This run uses the IHP SG13G2 PDK with a modified .lib file. The gates' delay, capacitance and power values were changed, so the results differ from those of the original IHP SG13G2. The other PDK files (.lef, .gds, wire RC) are unchanged.

<file path="src/rtl/serial_alu.sv">
// serial_alu: bit-serial RV32 R-type ALU running in lock-step with a 99-cycle register-file frame
module serial_alu #(
    parameter logic [6:0] OPCODE_R = 7'b0110011,
    parameter int         WR_START = 66
) (
    input  logic       clk,
    input  logic       reset,
    input  logic       ins,
    input  logic       rs1,
    input  logic       rs2,
    output logic       rd,
    output logic       enrd,
    output logic       illegal,
    output logic [6:0] cnt
);
    localparam logic [6:0] WS = 7'(WR_START);
    localparam logic [6:0] WE = 7'(WR_START + 31);
    logic [6:0]  cnt_q;
    logic [31:0] ins_q, a_q, b_q, res;
    logic [3:0]  op_q, op_d;
    logic        ill_q, legal_d, win;
    logic [2:0]  f3;
    logic [6:0]  f7;
    logic [4:0]  sh, idx;
    logic        unused;
    assign f3      = ins_q[14:12];
    assign f7      = ins_q[31:25];
    assign legal_d = ins_q[6:0] == OPCODE_R &&
                     (f7 == 7'h00 || (f7 == 7'h20 && (f3 == 3'd0 || f3 == 3'd5)));
    assign op_d    = legal_d ? {f7[5], f3} : 4'd0;
    assign sh      = b_q[4:0];
    assign unused  = ^{ins_q[24:15], ins_q[11:7], f7[6], f7[4:0]};
    // frame counter, serial capture of instruction and operands, decode at cycle 32
    always_ff @(posedge clk) begin
        if (reset || cnt_q == 7'd98) begin
            cnt_q <= 7'd0;
            ins_q <= 32'd0;
            a_q   <= 32'd0;
            b_q   <= 32'd0;
            op_q  <= 4'd0;
            ill_q <= 1'b0;
        end else begin
            cnt_q <= cnt_q + 7'd1;
            if (cnt_q < 7'd32) ins_q <= {ins, ins_q[31:1]};
            if (cnt_q == 7'd32) begin
                op_q  <= op_d;
                ill_q <= !legal_d;
            end
            if (cnt_q >= 7'd34 && cnt_q <= 7'd65) begin
                a_q <= {rs1, a_q[31:1]};
                b_q <= {rs2, b_q[31:1]};
            end
        end
    end
    // 32-bit result from the completed operand buffers; bit 3 of op selects SUB/SRA
    always_comb begin
        res = 32'd0;
        case (op_q)
            4'b0000: res = a_q + b_q;
            4'b1000: res = a_q - b_q;
            4'b0001: res = a_q << sh;
            4'b0010: res = {31'd0, $signed(a_q) < $signed(b_q)};
            4'b0011: res = {31'd0, a_q < b_q};
            4'b0100: res = a_q ^ b_q;
            4'b0101: res = a_q >> sh;
            4'b1101: res = 32'($signed(a_q) >>> sh);
            4'b0110: res = a_q | b_q;
            4'b0111: res = a_q & b_q;
            default: res = 32'd0;
        endcase
    end
    assign win     = cnt_q >= WS && cnt_q <= WE;
    assign idx     = 5'(cnt_q - WS);
    assign enrd    = win && !ill_q;
    assign rd      = enrd && res[idx];
    assign illegal = ill_q;
    assign cnt     = cnt_q;
endmodule

</file>
<file path="config.mk">
export PLATFORM = ihp-sg13g2
export DESIGN_NAME = serial_alu
export DESIGN_NICKNAME = d
export VERILOG_FILES = /design/src/rtl/serial_alu.sv
export SDC_FILE = /design/constraint.sdc
export NUM_CORES = 1
export LEC_CHECK = 0
export ABC_AREA = 1
export CORE_ASPECT_RATIO = 0.5
export CORE_MARGIN = 30
export CORE_UTILIZATION = 30
export DETAILED_ROUTE_END_ITERATION = 8
export DONT_BUFFER_PORTS = 1
export LIB_FILES = /design/modified/sg13g2_stdcell_typ_1p20V_25C.lib
export PLACE_DENSITY = 0.52
export SLEW_MARGIN = 40
export SYNTH_ARGS = -nofsm -noshare
export SYNTH_HDL_FRONTEND = slang
export SYNTH_SLANG_ARGS = --single-unit
export TNS_END_PERCENT = 5
</file>
<file path="constraint.sdc">
create_clock -name clk -period 7.4 [get_ports clk]
set_input_delay 1.48 -clock clk [delete_from_list [all_inputs] [get_ports clk]]
set_output_delay 1.48 -clock clk [all_outputs]
set_load 0.02 [all_outputs]
</file>
<file path="ihp-sg13g2_excerpts/config.mk">
# From ihp-sg13g2/config.mk (excerpt)
# A value set with ?= is a default, which the design's own settings replace.
export DONT_USE_CELLS += \
sg13g2_lgcp_1 \
sg13g2_sighold \
sg13g2_slgcp_1 \
sg13g2_dfrbp_2
export CORE_MARGIN ?= 17.5
export PLACE_DENSITY ?= 0.65
export MIN_ROUTING_LAYER    ?= Metal2
export MAX_ROUTING_LAYER    ?= Metal5
</file>
<file path="ihp-sg13g2_excerpts/tech.lef">
# From ihp-sg13g2/lef/sg13g2_tech.lef (excerpt)
LAYER Metal2
  TYPE ROUTING ;
  DIRECTION VERTICAL ;
  PITCH 0.48 ;
  WIDTH 0.20 ;
END Metal2
LAYER Metal3
  TYPE ROUTING ;
  DIRECTION HORIZONTAL ;
  PITCH 0.42 ;
  WIDTH 0.20 ;
END Metal3
LAYER Metal4
  TYPE ROUTING ;
  DIRECTION VERTICAL ;
  PITCH 0.48 ;
  WIDTH 0.20 ;
END Metal4
LAYER Metal5
  TYPE ROUTING ;
  DIRECTION HORIZONTAL ;
  PITCH 0.42 ;
  WIDTH 0.20 ;
END Metal5
# From ihp-sg13g2/lef/sg13g2_stdcell.lef (excerpt)
SITE CoreSite
  CLASS CORE ;
  SIZE 0.48 BY 3.78 ;
END CoreSite
</file>
<file path="ihp-sg13g2_excerpts/setRC.tcl">
# From ihp-sg13g2/setRC.tcl (excerpt)
# Resistance in kohm and capacitance in pF, per um of wire. Final timing uses extracted values instead.
set_layer_rc -layer Metal2 -resistance 2.53519E-03 -capacitance 1.69121E-04
set_layer_rc -layer Metal3 -resistance 1.54329E-03 -capacitance 1.82832E-04
set_layer_rc -layer Metal4 -resistance 6.31424E-04 -capacitance 1.66454E-04
set_layer_rc -layer Metal5 -resistance 6.84051E-04 -capacitance 8.57431E-05
set_wire_rc -signal -resistance 2.07259E-03 -capacitance 1.73072E-04
set_wire_rc -clock -resistance 2.48603E-03 -capacitance 1.44812E-04
</file>
<file path="ihp-sg13g2_excerpts/modified/cells.lib">
/* modified .lib (not the original values) */
/* An excerpt, not the whole library; the values are the modified ones that the flow read. It holds,
   for a selection of cell families, the type with the most total area after synthesis (run 1). Some
   cells of the worst setup path after synthesis (run 1) are included. Some of that path's arcs have
   their delay table, with only the index points near the path's slews and loads. The other tables
   are samples, cut to their first index points. Other cells, attributes and tables are omitted. */
/* /design/modified/sg13g2_stdcell_typ_1p20V_25C.lib (modified) */
library (sg13g2_stdcell_typ_1p20V_25C) {
  delay_model : table_lookup;
  capacitive_load_unit (1,pf);
  leakage_power_unit : "1pW";
  time_unit : "1ns";
  voltage_unit : "1V";
  nom_voltage : 1.2;
  power_lut_template (POWER_7x7ds1) {
    variable_1 : input_transition_time;
    variable_2 : total_output_net_capacitance;
  }
  lu_table_template (TIMING_DELAY_7x7ds1) {
    variable_1 : input_net_transition;
    variable_2 : total_output_net_capacitance;
  }
  power_lut_template (passive_POWER_7x1ds1) {
    variable_1 : input_transition_time;
  }
  cell (sg13g2_a21oi_1) {
    area : 9.072;
    cell_leakage_power : 210.638;
    pin (Y) {
      direction : "output";
      function : "!((A1*A2)+B1)";
      max_capacitance : 0.3;
      internal_power () {
        related_pin : "B1";
        rise_power (POWER_7x7ds1) {
          index_1 ("0.0186, 0.0966, 0.174");
          index_2 ("0.001, 0.0234, 0.039");
          values ( \
            "0.00339536, 0.00407281, 0.00401031", \
            "0.00330536, 0.00369602, 0.00376873", \
            "0.00353852, 0.00358012, 0.00367021" \
          );
        }
      }
    }
    pin (A1) {
      direction : "input";
      capacitance : 0.00259197;
    }
    pin (A2) {
      direction : "input";
      capacitance : 0.00262256;
    }
    pin (B1) {
      direction : "input";
      capacitance : 0.00247533;
    }
  }
  cell (sg13g2_a21oi_2) {
    area : 14.5152;
    pin (Y) {
      direction : "output";
      function : "!((A1*A2)+B1)";
      max_capacitance : 0.6;
      timing () {
        related_pin : "A2";
        timing_sense : negative_unate;
        timing_type : combinational;
        cell_fall (TIMING_DELAY_7x7ds1) {
          index_1 ("0.0186, 0.0966");
          index_2 ("0.001, 0.0468, 0.078");
          values ( \
            "0.0358381, 0.121374, 0.177817", \
            "0.0604564, 0.154275, 0.211166" \
          );
        }
      }
    }
    pin (A1) {
      direction : "input";
      capacitance : 0.00499921;
    }
    pin (A2) {
      direction : "input";
      capacitance : 0.00522904;
    }
    pin (B1) {
      direction : "input";
      capacitance : 0.00485049;
    }
  }
  cell (sg13g2_and2_1) {
    area : 9.072;
    cell_leakage_power : 180.269;
    pin (X) {
      direction : "output";
      function : "(A*B)";
      max_capacitance : 0.3;
      timing () {
        related_pin : "A";
        timing_sense : positive_unate;
        timing_type : combinational;
        cell_rise (TIMING_DELAY_7x7ds1) {
          index_1 ("0.0186, 0.0966");
          index_2 ("0.001, 0.0234, 0.039");
          values ( \
            "0.0563529, 0.11482, 0.151967", \
            "0.0837141, 0.143008, 0.180091" \
          );
        }
      }
    }
    pin (A) {
      direction : "input";
      capacitance : 0.00305107;
    }
    pin (B) {
      direction : "input";
      capacitance : 0.00304334;
    }
  }
  cell (sg13g2_buf_1) {
    area : 7.2576;
    cell_leakage_power : 189.745;
    pin (X) {
      direction : "output";
      function : "A";
      max_capacitance : 0.3;
    }
    pin (A) {
      direction : "input";
      capacitance : 0.00187861;
    }
  }
  cell (sg13g2_buf_16) {
    area : 45.36;
    pin (X) {
      direction : "output";
      function : "A";
      max_capacitance : 4.8;
      timing () {
        related_pin : "A";
        timing_sense : positive_unate;
        timing_type : combinational;
        cell_fall (TIMING_DELAY_7x7ds1) {
          index_1 ("0.0186, 0.0966");
          index_2 ("0.001, 0.3744");
          values ( \
            "0.0896345, 0.183975", \
            "0.142223, 0.238401" \
          );
        }
      }
    }
    pin (A) {
      direction : "input";
      capacitance : 0.0141514;
    }
  }
  cell (sg13g2_dfrbpq_1) {
    area : 48.9888;
    cell_leakage_power : 964.875;
    pin (Q) {
      direction : "output";
      function : "IQ";
      max_capacitance : 0.3;
      timing () {
        related_pin : "CLK";
        timing_sense : non_unate;
        timing_type : rising_edge;
        cell_fall (TIMING_DELAY_7x7ds1) {
          index_1 ("0.0186, 0.0966");
          index_2 ("0.001, 0.0234");
          values ( \
            "0.246856, 0.334589", \
            "0.30703, 0.394965" \
          );
        }
      }
    }
    pin (CLK) {
      direction : "input";
      capacitance : 0.00268659;
      internal_power () {
        rise_power (passive_POWER_7x1ds1) {
          index_1 ("0.0186, 0.0966");
          values ( \
            "0.0104945, 0.0101275" \
          );
        }
      }
    }
    pin (D) {
      direction : "input";
      capacitance : 0.00137703;
    }
    pin (RESET_B) {
      direction : "input";
      capacitance : 0.00493406;
    }
    ff (IQ,IQN) {
      clear : "RESET_B'";
      clocked_on : "CLK";
      next_state : "D";
    }
  }
  cell (sg13g2_inv_1) {
    area : 5.4432;
    cell_leakage_power : 113.406;
    pin (Y) {
      direction : "output";
      function : "!(A)";
      max_capacitance : 0.3;
    }
    pin (A) {
      direction : "input";
      capacitance : 0.00298215;
    }
  }
  cell (sg13g2_inv_2) {
    area : 7.2576;
    pin (Y) {
      direction : "output";
      function : "!(A)";
      max_capacitance : 0.6;
      timing () {
        related_pin : "A";
        timing_sense : negative_unate;
        timing_type : combinational;
        cell_rise (TIMING_DELAY_7x7ds1) {
          index_1 ("0.0186, 0.0966");
          index_2 ("0.001, 0.0468");
          values ( \
            "0.0194912, 0.0918893", \
            "0.0366932, 0.13812" \
          );
        }
      }
    }
    pin (A) {
      direction : "input";
      capacitance : 0.00590188;
    }
  }
  cell (sg13g2_mux2_1) {
    area : 18.144;
    cell_leakage_power : 482.824;
    pin (X) {
      direction : "output";
      function : "(!S*A0)+(S*A1)";
      max_capacitance : 0.3;
      timing () {
        related_pin : "A0";
        timing_sense : positive_unate;
        timing_type : combinational;
        cell_rise (TIMING_DELAY_7x7ds1) {
          index_1 ("0.0186, 0.0966");
          index_2 ("0.001, 0.0234, 0.039");
          values ( \
            "0.0839835, 0.159055, 0.206242", \
            "0.121735, 0.19716, 0.24445" \
          );
        }
      }
    }
    pin (A0) {
      direction : "input";
      capacitance : 0.00241908;
    }
    pin (A1) {
      direction : "input";
      capacitance : 0.00250961;
    }
    pin (S) {
      direction : "input";
      capacitance : 0.00439377;
    }
  }
  cell (sg13g2_nand2_1) {
    area : 7.2576;
    cell_leakage_power : 137.305;
    pin (Y) {
      direction : "output";
      function : "!(A*B)";
      max_capacitance : 0.3;
    }
    pin (A) {
      direction : "input";
      capacitance : 0.00236646;
    }
    pin (B) {
      direction : "input";
      capacitance : 0.00244206;
    }
  }
  cell (sg13g2_nand2_2) {
    area : 10.8864;
    pin (Y) {
      direction : "output";
      function : "!(A*B)";
      max_capacitance : 0.6;
      timing () {
        related_pin : "A";
        timing_sense : negative_unate;
        timing_type : combinational;
        cell_fall (TIMING_DELAY_7x7ds1) {
          index_1 ("0.0186, 0.0966, 0.174, 0.3294");
          index_2 ("0.001, 0.0468");
          values ( \
            "0.043304, 0.20044", \
            "0.0759162, 0.265021", \
            "0.0943167, 0.321115", \
            "0.119083, 0.409371" \
          );
        }
      }
    }
    pin (A) {
      direction : "input";
      capacitance : 0.00458513;
    }
    pin (B) {
      direction : "input";
      capacitance : 0.00468477;
    }
  }
  cell (sg13g2_nor2_1) {
    area : 7.2576;
    cell_leakage_power : 111.117;
    pin (Y) {
      direction : "output";
      function : "!(A+B)";
      max_capacitance : 0.3;
      internal_power () {
        related_pin : "B";
        rise_power (POWER_7x7ds1) {
          index_1 ("0.0186, 0.0966, 0.174");
          index_2 ("0.001, 0.0234, 0.039");
          values ( \
            "0.00309172, 0.00367, 0.00367347", \
            "0.00297626, 0.00331942, 0.00336858", \
            "0.00318954, 0.0032888, 0.00331515" \
          );
        }
      }
    }
    pin (A) {
      direction : "input";
      capacitance : 0.00264539;
    }
    pin (B) {
      direction : "input";
      capacitance : 0.00253958;
    }
  }
  cell (sg13g2_nor3_2) {
    area : 16.3296;
    pin (Y) {
      direction : "output";
      function : "!(A+B+C)";
      max_capacitance : 0.6;
      timing () {
        related_pin : "A";
        timing_sense : negative_unate;
        timing_type : combinational;
        cell_rise (TIMING_DELAY_7x7ds1) {
          index_1 ("0.0186, 0.0966");
          index_2 ("0.001, 0.0468, 0.078");
          values ( \
            "0.0830863, 0.32667, 0.490077", \
            "0.11292, 0.359226, 0.523224" \
          );
        }
      }
    }
    pin (A) {
      direction : "input";
      capacitance : 0.00501093;
    }
    pin (B) {
      direction : "input";
      capacitance : 0.00500407;
    }
    pin (C) {
      direction : "input";
      capacitance : 0.00484751;
    }
  }
  cell (sg13g2_o21ai_1) {
    area : 9.072;
    cell_leakage_power : 207.69;
    pin (Y) {
      direction : "output";
      function : "!((A1+A2)*B1)";
      max_capacitance : 0.3;
      timing () {
        related_pin : "A2";
        timing_sense : negative_unate;
        timing_type : combinational;
        cell_rise (TIMING_DELAY_7x7ds1) {
          index_1 ("0.0186, 0.0966");
          index_2 ("0.001, 0.0234");
          values ( \
            "0.0520506, 0.192564", \
            "0.0782287, 0.224273" \
          );
        }
      }
    }
    pin (A1) {
      direction : "input";
      capacitance : 0.00300068;
    }
    pin (A2) {
      direction : "input";
      capacitance : 0.00297313;
    }
    pin (B1) {
      direction : "input";
      capacitance : 0.00285657;
    }
  }
  cell (sg13g2_or3_1) {
    area : 12.7008;
    cell_leakage_power : 287.738;
    pin (X) {
      direction : "output";
      function : "(A+B+C)";
      max_capacitance : 0.3;
      timing () {
        related_pin : "A";
        timing_sense : positive_unate;
        timing_type : combinational;
        cell_rise (TIMING_DELAY_7x7ds1) {
          index_1 ("0.0186, 0.0966");
          index_2 ("0.001, 0.0234");
          values ( \
            "0.0742399, 0.152027", \
            "0.121258, 0.199499" \
          );
        }
      }
    }
    pin (A) {
      direction : "input";
      capacitance : 0.00259423;
    }
    pin (B) {
      direction : "input";
      capacitance : 0.00252763;
    }
    pin (C) {
      direction : "input";
      capacitance : 0.00240308;
    }
  }
  cell (sg13g2_tiehi) {
    area : 7.2576;
    cell_leakage_power : 144.004;
    pin (L_HI) {
      direction : "output";
      function : "1";
    }
  }
  cell (sg13g2_xnor2_1) {
    area : 14.5152;
    cell_leakage_power : 276.569;
    pin (Y) {
      direction : "output";
      function : "!(A^B)";
      max_capacitance : 0.3;
      timing () {
        related_pin : "A";
        timing_sense : non_unate;
        timing_type : combinational;
        cell_rise (TIMING_DELAY_7x7ds1) {
          index_1 ("0.0186, 0.0966, 0.174");
          index_2 ("0.001, 0.0234");
          values ( \
            "0.0652753, 0.223698", \
            "0.0983254, 0.2623", \
            "0.118857, 0.29564" \
          );
        }
      }
    }
    pin (A) {
      direction : "input";
      capacitance : 0.00517205;
    }
    pin (B) {
      direction : "input";
      capacitance : 0.00468125;
    }
  }
}
</file>
(results with the modified .lib)
# Word level (Yosys, flattened, before mapping)
# Cells that the tools add are included.
# word_totals
reg_bits,108
output_inout_bits,10
# classes
n_addsub,4
magnitude_cmp,8
eq_ne,14
n_shift,3
muxes,4
bitwise_logic,3
reduce_logical,14
# ops
cell,n
$pmux 32 s10,1
$lt 32x32->1,2
$add 32x32->32,1
$and 32x32->32,1
$or 32x32->32,1
$shl 32x5->32,1
$shr 32x5->32,1
$sshr 32x5->32,1
$sub 32x32->32,1
$xor 32x32->32,1
$eq 7x6->1 const B,3
$eq 4x3->1 const B,4
$le 7x7->1 const B,2
$eq 4x2->1 const B,2
$eq 4x4->1 const B,2
$add 7x1->7 const B,1
$eq 7x7->1 const B,1
$ge 7x6->1 const B,1
$ge 7x7->1 const B,1
$logic_not 7->1,1
$lt 7x6->1 const B,1
$logic_and 1x1->1,6
$lt 5x6->1 const B,1
$bmux 1 s5,1
9 further kinds,12

# Longest topological paths before layout
# Gate-level depths: netlist (run 1).
# depth
ltp_word,6
depth_mapped,32
ltp_nobuf,31

# Worst setup path after synthesis (run 1)
# OpenSTA, ideal clock, no wires.
# synth_path
kind,register -> output
start,register b_q[0]
end,output rd
arrival_ps,2747
t_required_ps,5920
setup_slack_ps,3173
stages_incl_launch_ff,30
n_path_buf,3
cell_sequence,dfrbpq_1 buf_8 buf_16 nand2_2 o21ai_1 a21oi_2 o21ai_1 a21oi_2 a21oi_2 o21ai_1 a21oi_2 o21ai_1 a21oi_2 o21ai_1 a21oi_2 o21ai_1 buf_8 a21oi_2 o21ai_1 a21oi_2 o21ai_1 a21oi_2 o21ai_1 nand2_2 a21oi_2 a21oi_2 nor3_2 a21oi_2 inv_2 a21oi_2
# synth_via
elab_chain_len,5
word_cells_on_any_way,14
classes_between,2 x add/sub; 2 x order compare; 3 x shift; 3 x mux; 3 x bitwise; 1 x reduce/logical
# synth_lines
item,line,rtl
start: declaration,19,"logic [31:0] ins_q, a_q, b_q, res;"
start signal: assignment,51,"b_q <= {rs2, b_q[31:1]};"
"$sub 32x32->32, or another cell as far along",60,4'b1000: res = a_q - b_q;
$pmux 32 s10 (*),58,case (op_q)
$bmux 1 s5 (*),75,assign rd = enrd && res[idx];
$mux 1 (not written as such) (*),75,
$logic_and 1x1->1 (*),75,
end: declaration,11,"output logic rd,"
# Mark *: on every way between the ends. The rest lies on a longest branch, timed or not. The select of a mux whose other input is x is not followed.

# Final worst setup path (run 1)
# layout_path
start,register b_q[3]
end,output rd
# Same word-level chain as after synthesis.

# The excerpt's cells in the synthesized netlist (run 1)
# synth_cells_by_type
lib_cell,n,area_um2
dfrbpq_1,108,5290.8
a21oi_1,408,3701.4
nor2_1,393,2852.2
o21ai_1,236,2141.0
inv_1,233,1268.3
buf_1,156,1132.2
nand2_1,66,479.0
a21oi_2,26,377.4
xnor2_1,17,246.8
and2_1,21,190.5
buf_16,3,136.1
mux2_1,7,127.0
inv_2,16,116.1
nand2_2,5,54.4
nor3_2,3,49.0
or3_1,1,12.7
tiehi,1,7.3
types not in the excerpt (20),310,3661.8
total,2010,21843.9

# Slew, load and delay along the worst setup path after synthesis (run 1)
# OpenSTA, ideal clock, no wires.
# synth_path_start
kind,register -> output
launch_clock_arrival_ns,0.0000
# synth_arcs
lib_cell,pins,edges,input_slew_ns,fanout,load_pF,arc_delay_ns,t_out_ns
dfrbpq_1,CLK->Q,rise->fall,0.0000,1,0.0070,0.2560,0.2560
buf_8,A->X,fall->fall,0.0507,2,0.0184,0.1200,0.3760
buf_16,A->X,fall->fall,0.0335,10,0.0260,0.1060,0.4820
nand2_2,B->Y,fall->rise,0.0304,3,0.0087,0.0622,0.5442
o21ai_1,B1->Y,rise->fall,0.0517,2,0.0080,0.0637,0.6079
a21oi_2,A1->Y,fall->rise,0.0626,1,0.0031,0.0556,0.6634
o21ai_1,A2->Y,rise->fall,0.0380,2,0.0074,0.0649,0.7283
a21oi_2,A1->Y,fall->rise,0.0609,2,0.0081,0.0684,0.7967
a21oi_2,A1->Y,rise->fall,0.0565,4,0.0107,0.0631,0.8598
o21ai_1,A2->Y,fall->rise,0.0496,3,0.0105,0.1232,0.9830
a21oi_2,A1->Y,rise->fall,0.1259,2,0.0054,0.0719,1.0549
o21ai_1,A2->Y,fall->rise,0.0474,2,0.0076,0.1034,1.1583
(+6 left out),n/a,n/a,n/a,n/a,n/a,n/a,n/a
o21ai_1,A2->Y,fall->rise,0.0441,3,0.0105,0.1212,1.8239
a21oi_2,A1->Y,rise->fall,0.1255,2,0.0075,0.0765,1.9004
o21ai_1,A2->Y,fall->rise,0.0520,2,0.0096,0.1185,2.0188
a21oi_2,A1->Y,rise->fall,0.1187,3,0.0084,0.0770,2.0958
o21ai_1,A2->Y,fall->rise,0.0530,3,0.0126,0.1379,2.2337
nand2_2,A->Y,rise->fall,0.1437,1,0.0052,0.1063,2.3401
a21oi_2,A2->Y,fall->rise,0.0770,1,0.0053,0.0745,2.4146
a21oi_2,A2->Y,rise->fall,0.0606,1,0.0051,0.0571,2.4717
nor3_2,A->Y,fall->rise,0.0398,1,0.0050,0.1123,2.5840
a21oi_2,A1->Y,rise->fall,0.0838,1,0.0058,0.0622,2.6461
inv_2,A->Y,fall->rise,0.0421,1,0.0050,0.0317,2.6778
a21oi_2,A1->Y,rise->fall,0.0242,1,0.0200,0.0695,2.7473
# synth_path_end
arrival_ns,2.7473
t_required_ns,5.9200
setup_slack_ns,3.1727

(results with the modified .lib)
==> results.py, run 1 <==
metrics = {
    "global_route": {
        "grt_pass1_vias": 13200,
        "overflow": 0,
        "grt_max_degree": 17,
        "antenna_found_initial": 0,
        "grt_use_total_pct": 7.12,
        "grt_pass1_wl_um": 91100,
    },
    "detailed_routing": {
        "drt-wirelength-per-cell_um": 29.2,
        "viasPerCell": 6.46,
        "detail-route-antenna-nets": 0,
        "drt_pass1_iterations": 5,
        "wl_metal4_um": 3450,
        "wl_metal2_um": 27400,
        "dr_wl_metal3_um": 29600,
        "wl_um": 61100,
        "vias": 13500,
        "drt_iter0_drc": 866,
        "drcViolationCount": 0,
    },
    "pwr": {
        "finalPower_mw": 1.49,
        "p_leak_nw": 7550,
        "irDropWorstVdd_mv": 3.57,
        "powerDensity_nw_per_um2": 66.0,
    },
    "clocking": {
        "clock-sinks": 108,
        "clk_pin_slew_worst_paths_ns": 0.04,
        "root_buffer": "buf_16",
        "cts_tree": "built",
        "insertion_delay_ns": 0.33,
        "clk_path_buf_depth": 2,
        "cts_buffers": 17,
        "h-tree-depth": 4,
        "postCtsHoldBufs": 0,
        "cts_resized": 0,
        "cts_setup_buffers": 0,
    },
    "finish": {
        "stdcell_count": 2088,
        "final_cell_mix": "a21oi_1 (408), nor2_1 (393), inv_1 (237), o21ai_1 (236), buf_1 (149)",
        "diodes": 0,
        "layout_commonest_cell": "a21oi_1",
        "drive_above_1_share_pct": 5.41,
        "final_cell_area_um2": 22500,
        "nets": 2091,
        "area_growth_pct": 3.02,
    },
    "timing": {
        "slew-limit-headroom_pct": 72.8,
        "min_period_over_period_pct": 76.1,
        "tightest_slew_ns": 0.683,
        "fin_skew_ns": 0.0111,
        "setup_viol": 0,
        "final.setup.tns_ns": 0,
        "rsz0062_at_grt": "no",
        "hold_viol_final": 0,
        "finalCriticalPeriod_ns": 5.63,
        "whs_ns": 0.429,
        "fanout_violations": 1,
        "drv_slew": 0,
        "max_freq_ghz": 0.178,
    },
    "die": {
        "initial_core_util_pct": 30.3,
        "dieArea_um2": 111000,
        "dieHeight_um": 251,
        "fp.coreArea_um2": 72000,
        "die_x_um": 442,
        "rows": 50,
        "taps": 0,
        "ioPinCount": 15,
    },
    "synthesis": {
        "yosysWarnings": 1,
        "synthTopCellsByArea": "dfrbpq_1 (24%), a21oi_1 (17%), nor2_1 (13%)",
        "netlist_area_um2": 21800,
        "syn_area_per_cell_um2": 10.9,
        "postSynthCellCount": 2010,
        "yosys.area.top_type": "dfrbpq_1",
        "synth.distinct_cells": 37,
        "ys_seq_area_share_pct": 24.2,
        "yosys_register_bits": 108,
        "yosysTopAreaCellShare_pct": 24.2,
    },
    "critical_path": {
        "start_kind": "flop",
        "crit_cells": 27,
        "crit_slowest_cell": "buf_1",
        "crit_top_cell": "a21oi_2",
        "crit_path_end_kind": "output port",
        "slowest_delay_ns": 0.44,
        "crit_family": "compound AO/OA/AOI/OAI gates",
        "crit_arrival_ns": 4.15,
        "critPathBufInv": 3,
        "worstSetupPathType": "reg2out",
        "required_ns": 5.92,
        "crit_fanout": 8,
        "r2r_cells": 10,
    },
    "flow_run": {
        "cap_viol_max_count": 0,
    },
    "hold_path": {
        "whs_path_depth": 2,
        "hp-class": "reg2reg",
    },
    "status": {
        "violations": "max-fanout violations",
        "status": "complete, but fails checks",
    },
    "placement": {
        "hpwl_um": 50700,
        "gp_congestion": 0.533,
        "dp_cells": 2067,
        "io_buffers": 0,
        "placed_cell_area_um2": 21700,
    },
}
==> cells in the mapped netlist (all sizes together) <==
| library cell | count |
|---|---|
| dfrbpq | 108 |
| nor2b | 30 |
| nor4 | 15 |
| a21oi | 434 |
| tiehi | 1 |
| nor3 | 36 |
| a21o | 21 |
| nand2 | 71 |
| mux2 | 7 |
| or3 | 1 |
| or2 | 1 |
| nor2 | 431 |
| nand4 | 17 |
| and3 | 5 |
| and2 | 21 |
| xnor2 | 17 |
| o21ai | 236 |
| buf | 200 |
| nand3 | 22 |
| a22oi | 39 |
| inv | 255 |
| xor2 | 1 |
| nand3b | 2 |
| a221oi | 26 |
| nand2b | 13 |
==> layout make-up <==
type,instances,area (um2)
clock buffer,17,771
clock inverter,4,21.8
inverter,255,1470
timing repair buffer,150,1090
sequential,108,5290
fill,5095,49500
multi-input combinational,1446,13100
tie,108,784
==> report_power, final <==
group,internal [mW],switching [mW]
Sequential,0.750,0.00259
Clock,0.507,0.177
Combinational,0.0107,0.0298
==> cells by family (layout without fill, tap and decap cells) <==
| family | Yosys count | count (layout) | synth area share [%] |
|---|---|---|---|
| AO/OA/AOI/OAI | 756 | 756 | 33.4 |
| XOR/XNOR | 18 | 18 | 1.20 |
| buffers and inverters | 455 | 426 | 15.9 |
| flip-flops | 108 | 108 | 24.2 |
| multiplexers | 7 | 7 | 0.581 |
| other | 1 | 108 | 0.0332 |
| AND/OR/NAND/NOR | 665 | 665 | 24.7 |
==> worst min-delay path, cell delays in order, from the launching register on <==
cell and delay, ns:
dfrbpq_1 0.28, a21oi_1 0.06, nor2_1 0.04
==> sequential cells by signal (all words and copies together), names as in the netlist <==
name,count
ins_q,32
b_q,32
illegal,1
op_q,4
a_q,32
cnt,7
==> final timing paths <==
kind               endpoint  startpoint  slack (ns)
hold reg to reg   ins_q[19]   ins_q[20]        0.43
setup reg to reg     b_q[3]      cnt[1]        4.23
setup / recovery         rd      b_q[3]        1.77
hold / removal    ins_q[19]   ins_q[20]        0.43
==> per-stage QoR <==
stage	worst slack, ns	utilization (%)
2_1_floorplan	3.17	-
3_3_place_gp	2.29	30.1
3_5_place_dp	2.24	30.1
4_1_cts	1.80	31.2
5_1_grt	1.42	31.2
6_report	1.77	31.2
==> metal layers <==
layer | share of wire (%) | track usage, %
Metal2 | 45 | 15.8
Metal3 | 48 | 12.5
Metal4 | 5.6 | 0.249
Metal5 | 1.1 | 0.243
Note: power is estimated with default switching activity, not from simulation.
==> inputs of run 2 (changes only) <==
--- a/config.mk
+++ b/config.mk
@@ -12,7 +12,7 @@
 export DETAILED_ROUTE_END_ITERATION = 8
 export DONT_BUFFER_PORTS = 1
 export LIB_FILES = /design/modified/sg13g2_stdcell_typ_1p20V_25C.lib
-export PLACE_DENSITY = 0.52
+export PLACE_DENSITY = 0.54
 export SLEW_MARGIN = 40
 export SYNTH_ARGS = -nofsm -noshare
 export SYNTH_HDL_FRONTEND = slang
==> constraint.sdc (replaced) <==
create_clock -name clk -period 5.1 [get_ports clk]
set_input_delay 1.02 -clock clk [delete_from_list [all_inputs] [get_ports clk]]
set_output_delay 1.02 -clock clk [all_outputs]
set_load 0.02 [all_outputs]
(results with the modified .lib)
==> run 2 against run 1 <==
  * The run still ends with max-fanout violations unresolved
  * Non-clock buffer count rose by 21
  * Die area did not move
  * Power rose by 45%
  * Critical path depth did not move
  * Sequential power rose by 45%
  * Clock skew rose by 0.0024 ns
  * Critical path type unchanged
  * Largest cell class unchanged
==> results.py, run 2 (synthesis results as in run 1) <==
metrics = {
    "timing": {
        "hold_viol_final": 0,
        "tightest_slew_ns": 0.735,
        "whs_ns": 0.432,
        "drv_slew": 0,
        "finalCriticalPeriod_ns": 4.82,
        "min_period_over_period_pct": 94.6,
        "fin_skew_ns": 0.0135,
        "setup_viol": 0,
        "max_freq_ghz": 0.207,
        "slew-limit-headroom_pct": 70.7,
        "fin_ws_ns": 0.276,
        "fanout_violations": 1,
        "final.setup.tns_ns": 0,
    },
    "critical_path": {
        "required_ns": 4.08,
        "crit_fanout": 8,
        "start_kind": "flop",
        "crit_arrival_ns": 3.80,
        "crit_path_end_kind": "output port",
        "worstSetupPathType": "reg2out",
    },
    "pwr": {
        "powerDensity_nw_per_um2": 94.8,
        "irDropWorstVdd_mv": 2.95,
        "p_leak_nw": 7510,
        "finalPower_mw": 2.15,
    },
    "placement": {
        "io_buffers": 0,
        "place_ws_ns": 0.482,
        "dp_cells": 2078,
        "gp_congestion": 0.555,
        "hpwl_um": 50200,
    },
    "detailed_routing": {
        "drcViolationCount": 0,
        "drt_iter0_drc": 880,
        "drt-wirelength-per-cell_um": 28.8,
        "wl_um": 60800,
        "detail-route-antenna-nets": 0,
        "vias": 13600,
        "drt_pass1_iterations": 5,
        "viasPerCell": 6.46,
    },
    "global_route": {
        "antenna_found_initial": 0,
        "grt_pass1_wl_um": 91400,
        "grt_max_degree": 17,
        "grt_pass1_vias": 13200,
        "grt_use_total_pct": 7.08,
        "overflow": 0,
    },
    "die": {
        "fp.coreArea_um2": 72000,
        "taps": 0,
        "dieHeight_um": 251,
        "rows": 50,
        "die_x_um": 442,
        "ioPinCount": 15,
        "initial_core_util_pct": 30.3,
        "dieArea_um2": 111000,
    },
    "clocking": {
        "clock-sinks": 108,
        "clk_path_buf_depth": 2,
        "clk_pin_slew_worst_paths_ns": 0.04,
        "postCtsHoldBufs": 0,
        "root_buffer": "buf_16",
        "insertion_delay_ns": 0.33,
        "cts_buffers": 17,
        "h-tree-depth": 4,
        "cts_tree": "built",
    },
    "finish": {
        "final_cell_mix": "a21oi_1 (407), nor2_1 (392), inv_1 (237), o21ai_1 (236), buf_1 (167)",
        "area_growth_pct": 3.90,
        "reg.largest.list": "a_q: 32 flops, b_q: 32 flops, ins_q: 32 flops",
        "drive_above_1_share_pct": 5.78,
        "diodes": 0,
        "layout_commonest_cell": "a21oi_1",
        "nets": 2112,
        "stdcell_count": 2109,
    },
    "status": {
        "violations": "max-fanout violations",
        "status": "complete, but fails checks",
    },
    "hold_path": {
        "hp-class": "reg2reg",
    },
    "flow_run": {
        "cap_viol_max_count": 0,
    },
}
==> run 2: worst paths after layout <==
| check | endpoint | cells after the start | start | slack (ns) |
|---|---|---|---|---|
| min | ins_q[18] | 2 | ins_q[19] | 0.43 |
| max | rd | 27 | b_q[2] | 0.28 |
| max reg2reg | ins_q[25] | 10 | cnt[1] | 2.06 |
| min reg2reg | ins_q[18] | 2 | ins_q[19] | 0.43 |
==> run 2: what timing repair did <==
item	CTS	global route
setup buffers	0	10
setup endpoints to repair	0	1
endpoints found under the hold margin	0	0
resized for setup	0	9
==> run 2: through the flow <==
step / util [%] / cell area [um2]
after global routing: 31.5 / 22700
after CTS: 31.4 / 22600
after detailed placement: 30.3 / 21800
final: 31.5 / 22700
after global placement: 30.3 / 21800
after floorplan: - / 22600
==> run 2: worst max-delay path, stage by stage, from the launching register on <==
cell and delay (ns):
dfrbpq_1 0.31, buf_4 0.16, inv_2 0.12, nor2_1 0.09, a21oi_2 0.08, o21ai_1 0.08, a21oi_2 0.09, a21oi_2 0.09
o21ai_1 0.16, a21oi_2 0.09, o21ai_1 0.13, a21oi_2 0.09, o21ai_1 0.14, a21oi_2 0.09, o21ai_1 0.20, a21oi_2 0.13
o21ai_1 0.19, a21oi_2 0.11, o21ai_1 0.16, a21oi_2 0.10, o21ai_1 0.19, a21oi_2 0.10, a21oi_1 0.09, o21ai_1 0.14
a21oi_1 0.11, nor2b_1 0.10, o21ai_1 0.11, a21oi_2 0.08
==> run 2: area by class of cell <==
type,instances,area (um2)
Fill cell,5098,49300
Multi-Input combinational cell,1446,13100
Sequential cell,108,5290
Inverter,255,1470
Timing Repair Buffer,171,1250
Tie cell,108,784
Clock buffer,17,771
Clock inverter,4,21.8
==> run 2: layer usage <==
metal	routed length [um]	vias up	global-route usage, %
Metal1	-	6818	-
Metal2	27800	6224	16.1
Metal3	28800	561	12.3
Metal4	3930	28	0.280
Metal5	312	-	0.0668
==> run 2: power by group <==
part	switching, mW	total, mW	internal (mW)
clock	0.258	1.00	0.736
combinational	0.0446	0.0604	0.0155
sequential	0.00337	1.09	1.09
==> inputs of run 3 (changes only) <==
--- a/config.mk
+++ b/config.mk
@@ -5,7 +5,7 @@
 export SDC_FILE = /design/constraint.sdc
 export NUM_CORES = 1
 export LEC_CHECK = 0
-export ABC_AREA = 1
+export CAP_MARGIN = 15
 export CORE_ASPECT_RATIO = 0.5
 export CORE_MARGIN = 30
 export CORE_UTILIZATION = 30
(results with the modified .lib)
==> run 3 against run 2 <==
  * The flow still finishes with violations (max-fanout violations)
  * Cell count rose by 4.3%
  * Power rose by 0.86%
  * Clock skew rose by 0.0042 ns
  * Via count rose by 11%
  * Utilization fell by 0.085 points
  * Routed wire length rose by 19%
  * Sequential power barely moved
  * Largest power group unchanged
  * Highest routed layer unchanged
==> results.py, run 3 <==
metrics = {
    "clocking": {
        "cts_setup_buffers": 0,
        "clk_pin_slew_worst_paths_ns": 0.05,
        "root_buffer": "buf_16",
        "postCtsHoldBufs": 0,
        "h-tree-depth": 4,
        "clock-sinks": 108,
        "cts_buffers": 17,
        "insertion_delay_ns": 0.32,
        "cts_tree": "built",
        "cts_resized": 0,
        "clk_path_buf_depth": 2,
    },
    "placement": {
        "hpwl_um": 58800,
        "dp_cells": 2179,
        "placed_cell_area_um2": 25800,
        "gp_congestion": 0.541,
        "io_buffers": 0,
    },
    "die": {
        "dieHeight_um": 268,
        "dieArea_um2": 127000,
        "fp.coreArea_um2": 84700,
        "taps": 0,
        "rows": 54,
        "ioPinCount": 15,
        "die_x_um": 475,
        "initial_core_util_pct": 30.5,
    },
    "finish": {
        "diodes": 0,
        "layout_commonest_cell": "nand2_1",
        "area_growth_pct": 2.91,
        "drive_above_1_share_pct": 1.68,
        "stdcell_count": 2200,
        "nets": 2203,
        "nFillCells": 5820,
        "final_cell_mix": "nand2_1 (348), buf_1 (261), a21oi_1 (230), o21ai_1 (180), nor2_1 (152)",
        "reg.largest.list": "a_q: 32 flops, b_q: 32 flops, ins_q: 32 flops",
        "final_cell_area_um2": 26600,
    },
    "pwr": {
        "powerDensity_nw_per_um2": 81.6,
        "power_frac_clock_pct": 46.5,
        "p_sw_share_pct": 14.5,
        "irDropWorstVdd_mv": 6.04,
        "intPower_mw": 1.85,
        "p_comb_share_pct": 3.2,
        "pwr-share-seq_pct": 50.3,
        "power_switching_mw": 0.316,
        "p_leak_nw": 8910,
    },
    "timing": {
        "fin_skew_ns": 0.0176,
        "fanout_violations": 1,
        "rsz0062_at_grt": "no",
        "final.setup.tns_ns": 0,
        "hold_viol_final": 0,
        "slew-limit-headroom_pct": 59.5,
        "drv_slew": 0,
        "whs_ns": 0.441,
        "min_period_over_period_pct": 94.5,
        "finalCriticalPeriod_ns": 4.82,
        "setup_viol": 0,
        "tightest_slew_ns": 1.02,
        "max_freq_ghz": 0.207,
    },
    "hold_path": {
        "whs_path_depth": 2,
        "hp-class": "reg2reg",
        "hold_start": "ins_q[19]",
        "min_to": "ins_q[18]",
    },
    "detailed_routing": {
        "viasPerCell": 6.89,
        "drt-wirelength-per-cell_um": 32.8,
        "detail-route-antenna-nets": 0,
        "drt_pass1_iterations": 5,
        "drcViolationCount": 0,
        "wl_um": 72200,
        "vias": 15200,
        "drt_iter0_drc": 957,
    },
    "synthesis": {
        "synth_top_cells_by_count": "nand2_1 (348), a21oi_1 (230), buf_1 (198), o21ai_1 (180), nor2_1 (152)",
        "netlist_area_um2": 25800,
        "synthTopCellsByArea": "dfrbpq_1 (20%), nand2_1 (9.8%), a21oi_1 (8.1%)",
        "yosys_register_bits": 108,
        "synth.most_common_cell": "nand2_1",
        "yosysTopAreaCellShare_pct": 20.5,
        "synth.distinct_cells": 38,
        "syn_area_per_cell_um2": 12.3,
        "postSynthCellCount": 2107,
        "yosys.area.top_type": "dfrbpq_1",
        "yosysWarnings": 1,
        "ys.flop_type": "dfrbpq_1",
        "ys_seq_area_share_pct": 20.5,
    },
    "critical_path": {
        "crit_path_end_kind": "output port",
        "required_ns": 4.08,
        "start_kind": "flop",
        "crit_family": "compound AO/OA/AOI/OAI gates",
        "crit_arrival_ns": 3.80,
        "critPathBufInv": 3,
        "r2r_cells": 10,
        "crit_fanout": 8,
        "slowest_delay_ns": 0.47,
        "crit_cells": 16,
        "reg2reg_from": "cnt[1]",
        "path_cells": "buf_1, buf_1, buf_1, nand2_1, a21o_1, a21oi_1, nand2_1, a21oi_1, or4_1, a221oi_1, a221oi_1, a221oi_1, o21ai_1, nand4_1, a22oi_1, a21o_1",
        "worstSetupPathType": "reg2out",
        "r2r_setup_slack_ns": 1.95,
        "crit_slowest_cell": "dfrbpq_1",
        "r2r_end": "b_q[31]",
    },
    "global_route": {
        "overflow": 0,
        "antenna_found_initial": 0,
        "grt_pass1_wl_um": 108000,
        "grt_max_degree": 17,
        "grt_pass1_vias": 15100,
        "grt_use_total_pct": 7.17,
    },
    "flow_run": {
        "cap_viol_max_count": 0,
    },
    "status": {
        "status": "complete, but fails checks",
        "violations": "max-fanout violations",
    },
}
==> run 3: cell families after synthesis <==
group                  count (synthesis)  synth area share, %
AND/OR/NAND/NOR                      880                 28.5
AO/OA/AOI/OAI                        546                 21.2
buffers and inverters                363                 12.0
multiplexers                         142                 14.0
flip-flops                           108                 20.5
XOR/XNOR                              67                 3.76
other                                  1               0.0281
==> run 3: routing by layer <==
metal	routed length, um	GRT usage, %	up-vias
Metal5	656	0.157	-
Metal3	36000	13.1	523
Metal2	32300	15.4	7115
Metal4	3190	0.156	46
Metal1	-	-	7477
==> run 3: worst max-delay path by stage <==
| stage | start | end | slack [ns] |
|---|---|---|---|
| detailed placement | b_q[1] | rd | 0.60 |
| floorplan | b_q[13] | rd | 1.43 |
| CTS | b_q[1] | rd | 0.20 |
| global route | b_q[1] | rd | 0.05 |
| finish | b_q[0] | rd | 0.28 |
| global placement | b_q[1] | rd | 0.68 |
==> run 3: power groups by stage <==
stage	Clock [mW]	Combinational, mW	Sequential (mW)
global placement	0	0.0672	1.11
floorplan	0	0.0494	1.10
finish	1.01	0.0699	1.09
CTS	1.02	0.0676	1.09
detailed placement	0	0.0673	1.11
global route	1.05	0.0773	1.09
==> run 3: area by class of cell <==
type	count	area, um2	share of cell area, %
Clock buffer	17	771	2.90
Clock inverter	4	21.8	0.0818
Inverter	57	310	1.17
Multi-Input combinational cell	1635	17400	65.6
Sequential cell	108	5290	19.9
Tie cell	108	784	2.95
Timing Repair Buffer	271	1980	7.46
==> run 3: worst register-to-register path: cells and delay by family (launching register included) <==
kind	cells	stage delay (ns)
flip-flops	1	0.44
AO/OA/AOI/OAI	1	0.08
AND/OR/NAND/NOR	5	1.16
buffers and inverters	4	1.28
==> run 3: through the flow <==
| step | util, % | power, mW | worst slack (ns) |
|---|---|---|---|
| after detailed placement | 30.5 | 1.17 | 0.598 |
| after CTS | 31.4 | 2.18 | 0.197 |
| after global placement | 30.5 | 1.17 | 0.681 |
| after global routing | 31.4 | 2.22 | 0.0477 |
| final | 31.4 | 2.17 | 0.279 |
| after floorplan | - | 1.15 | 1.43 |
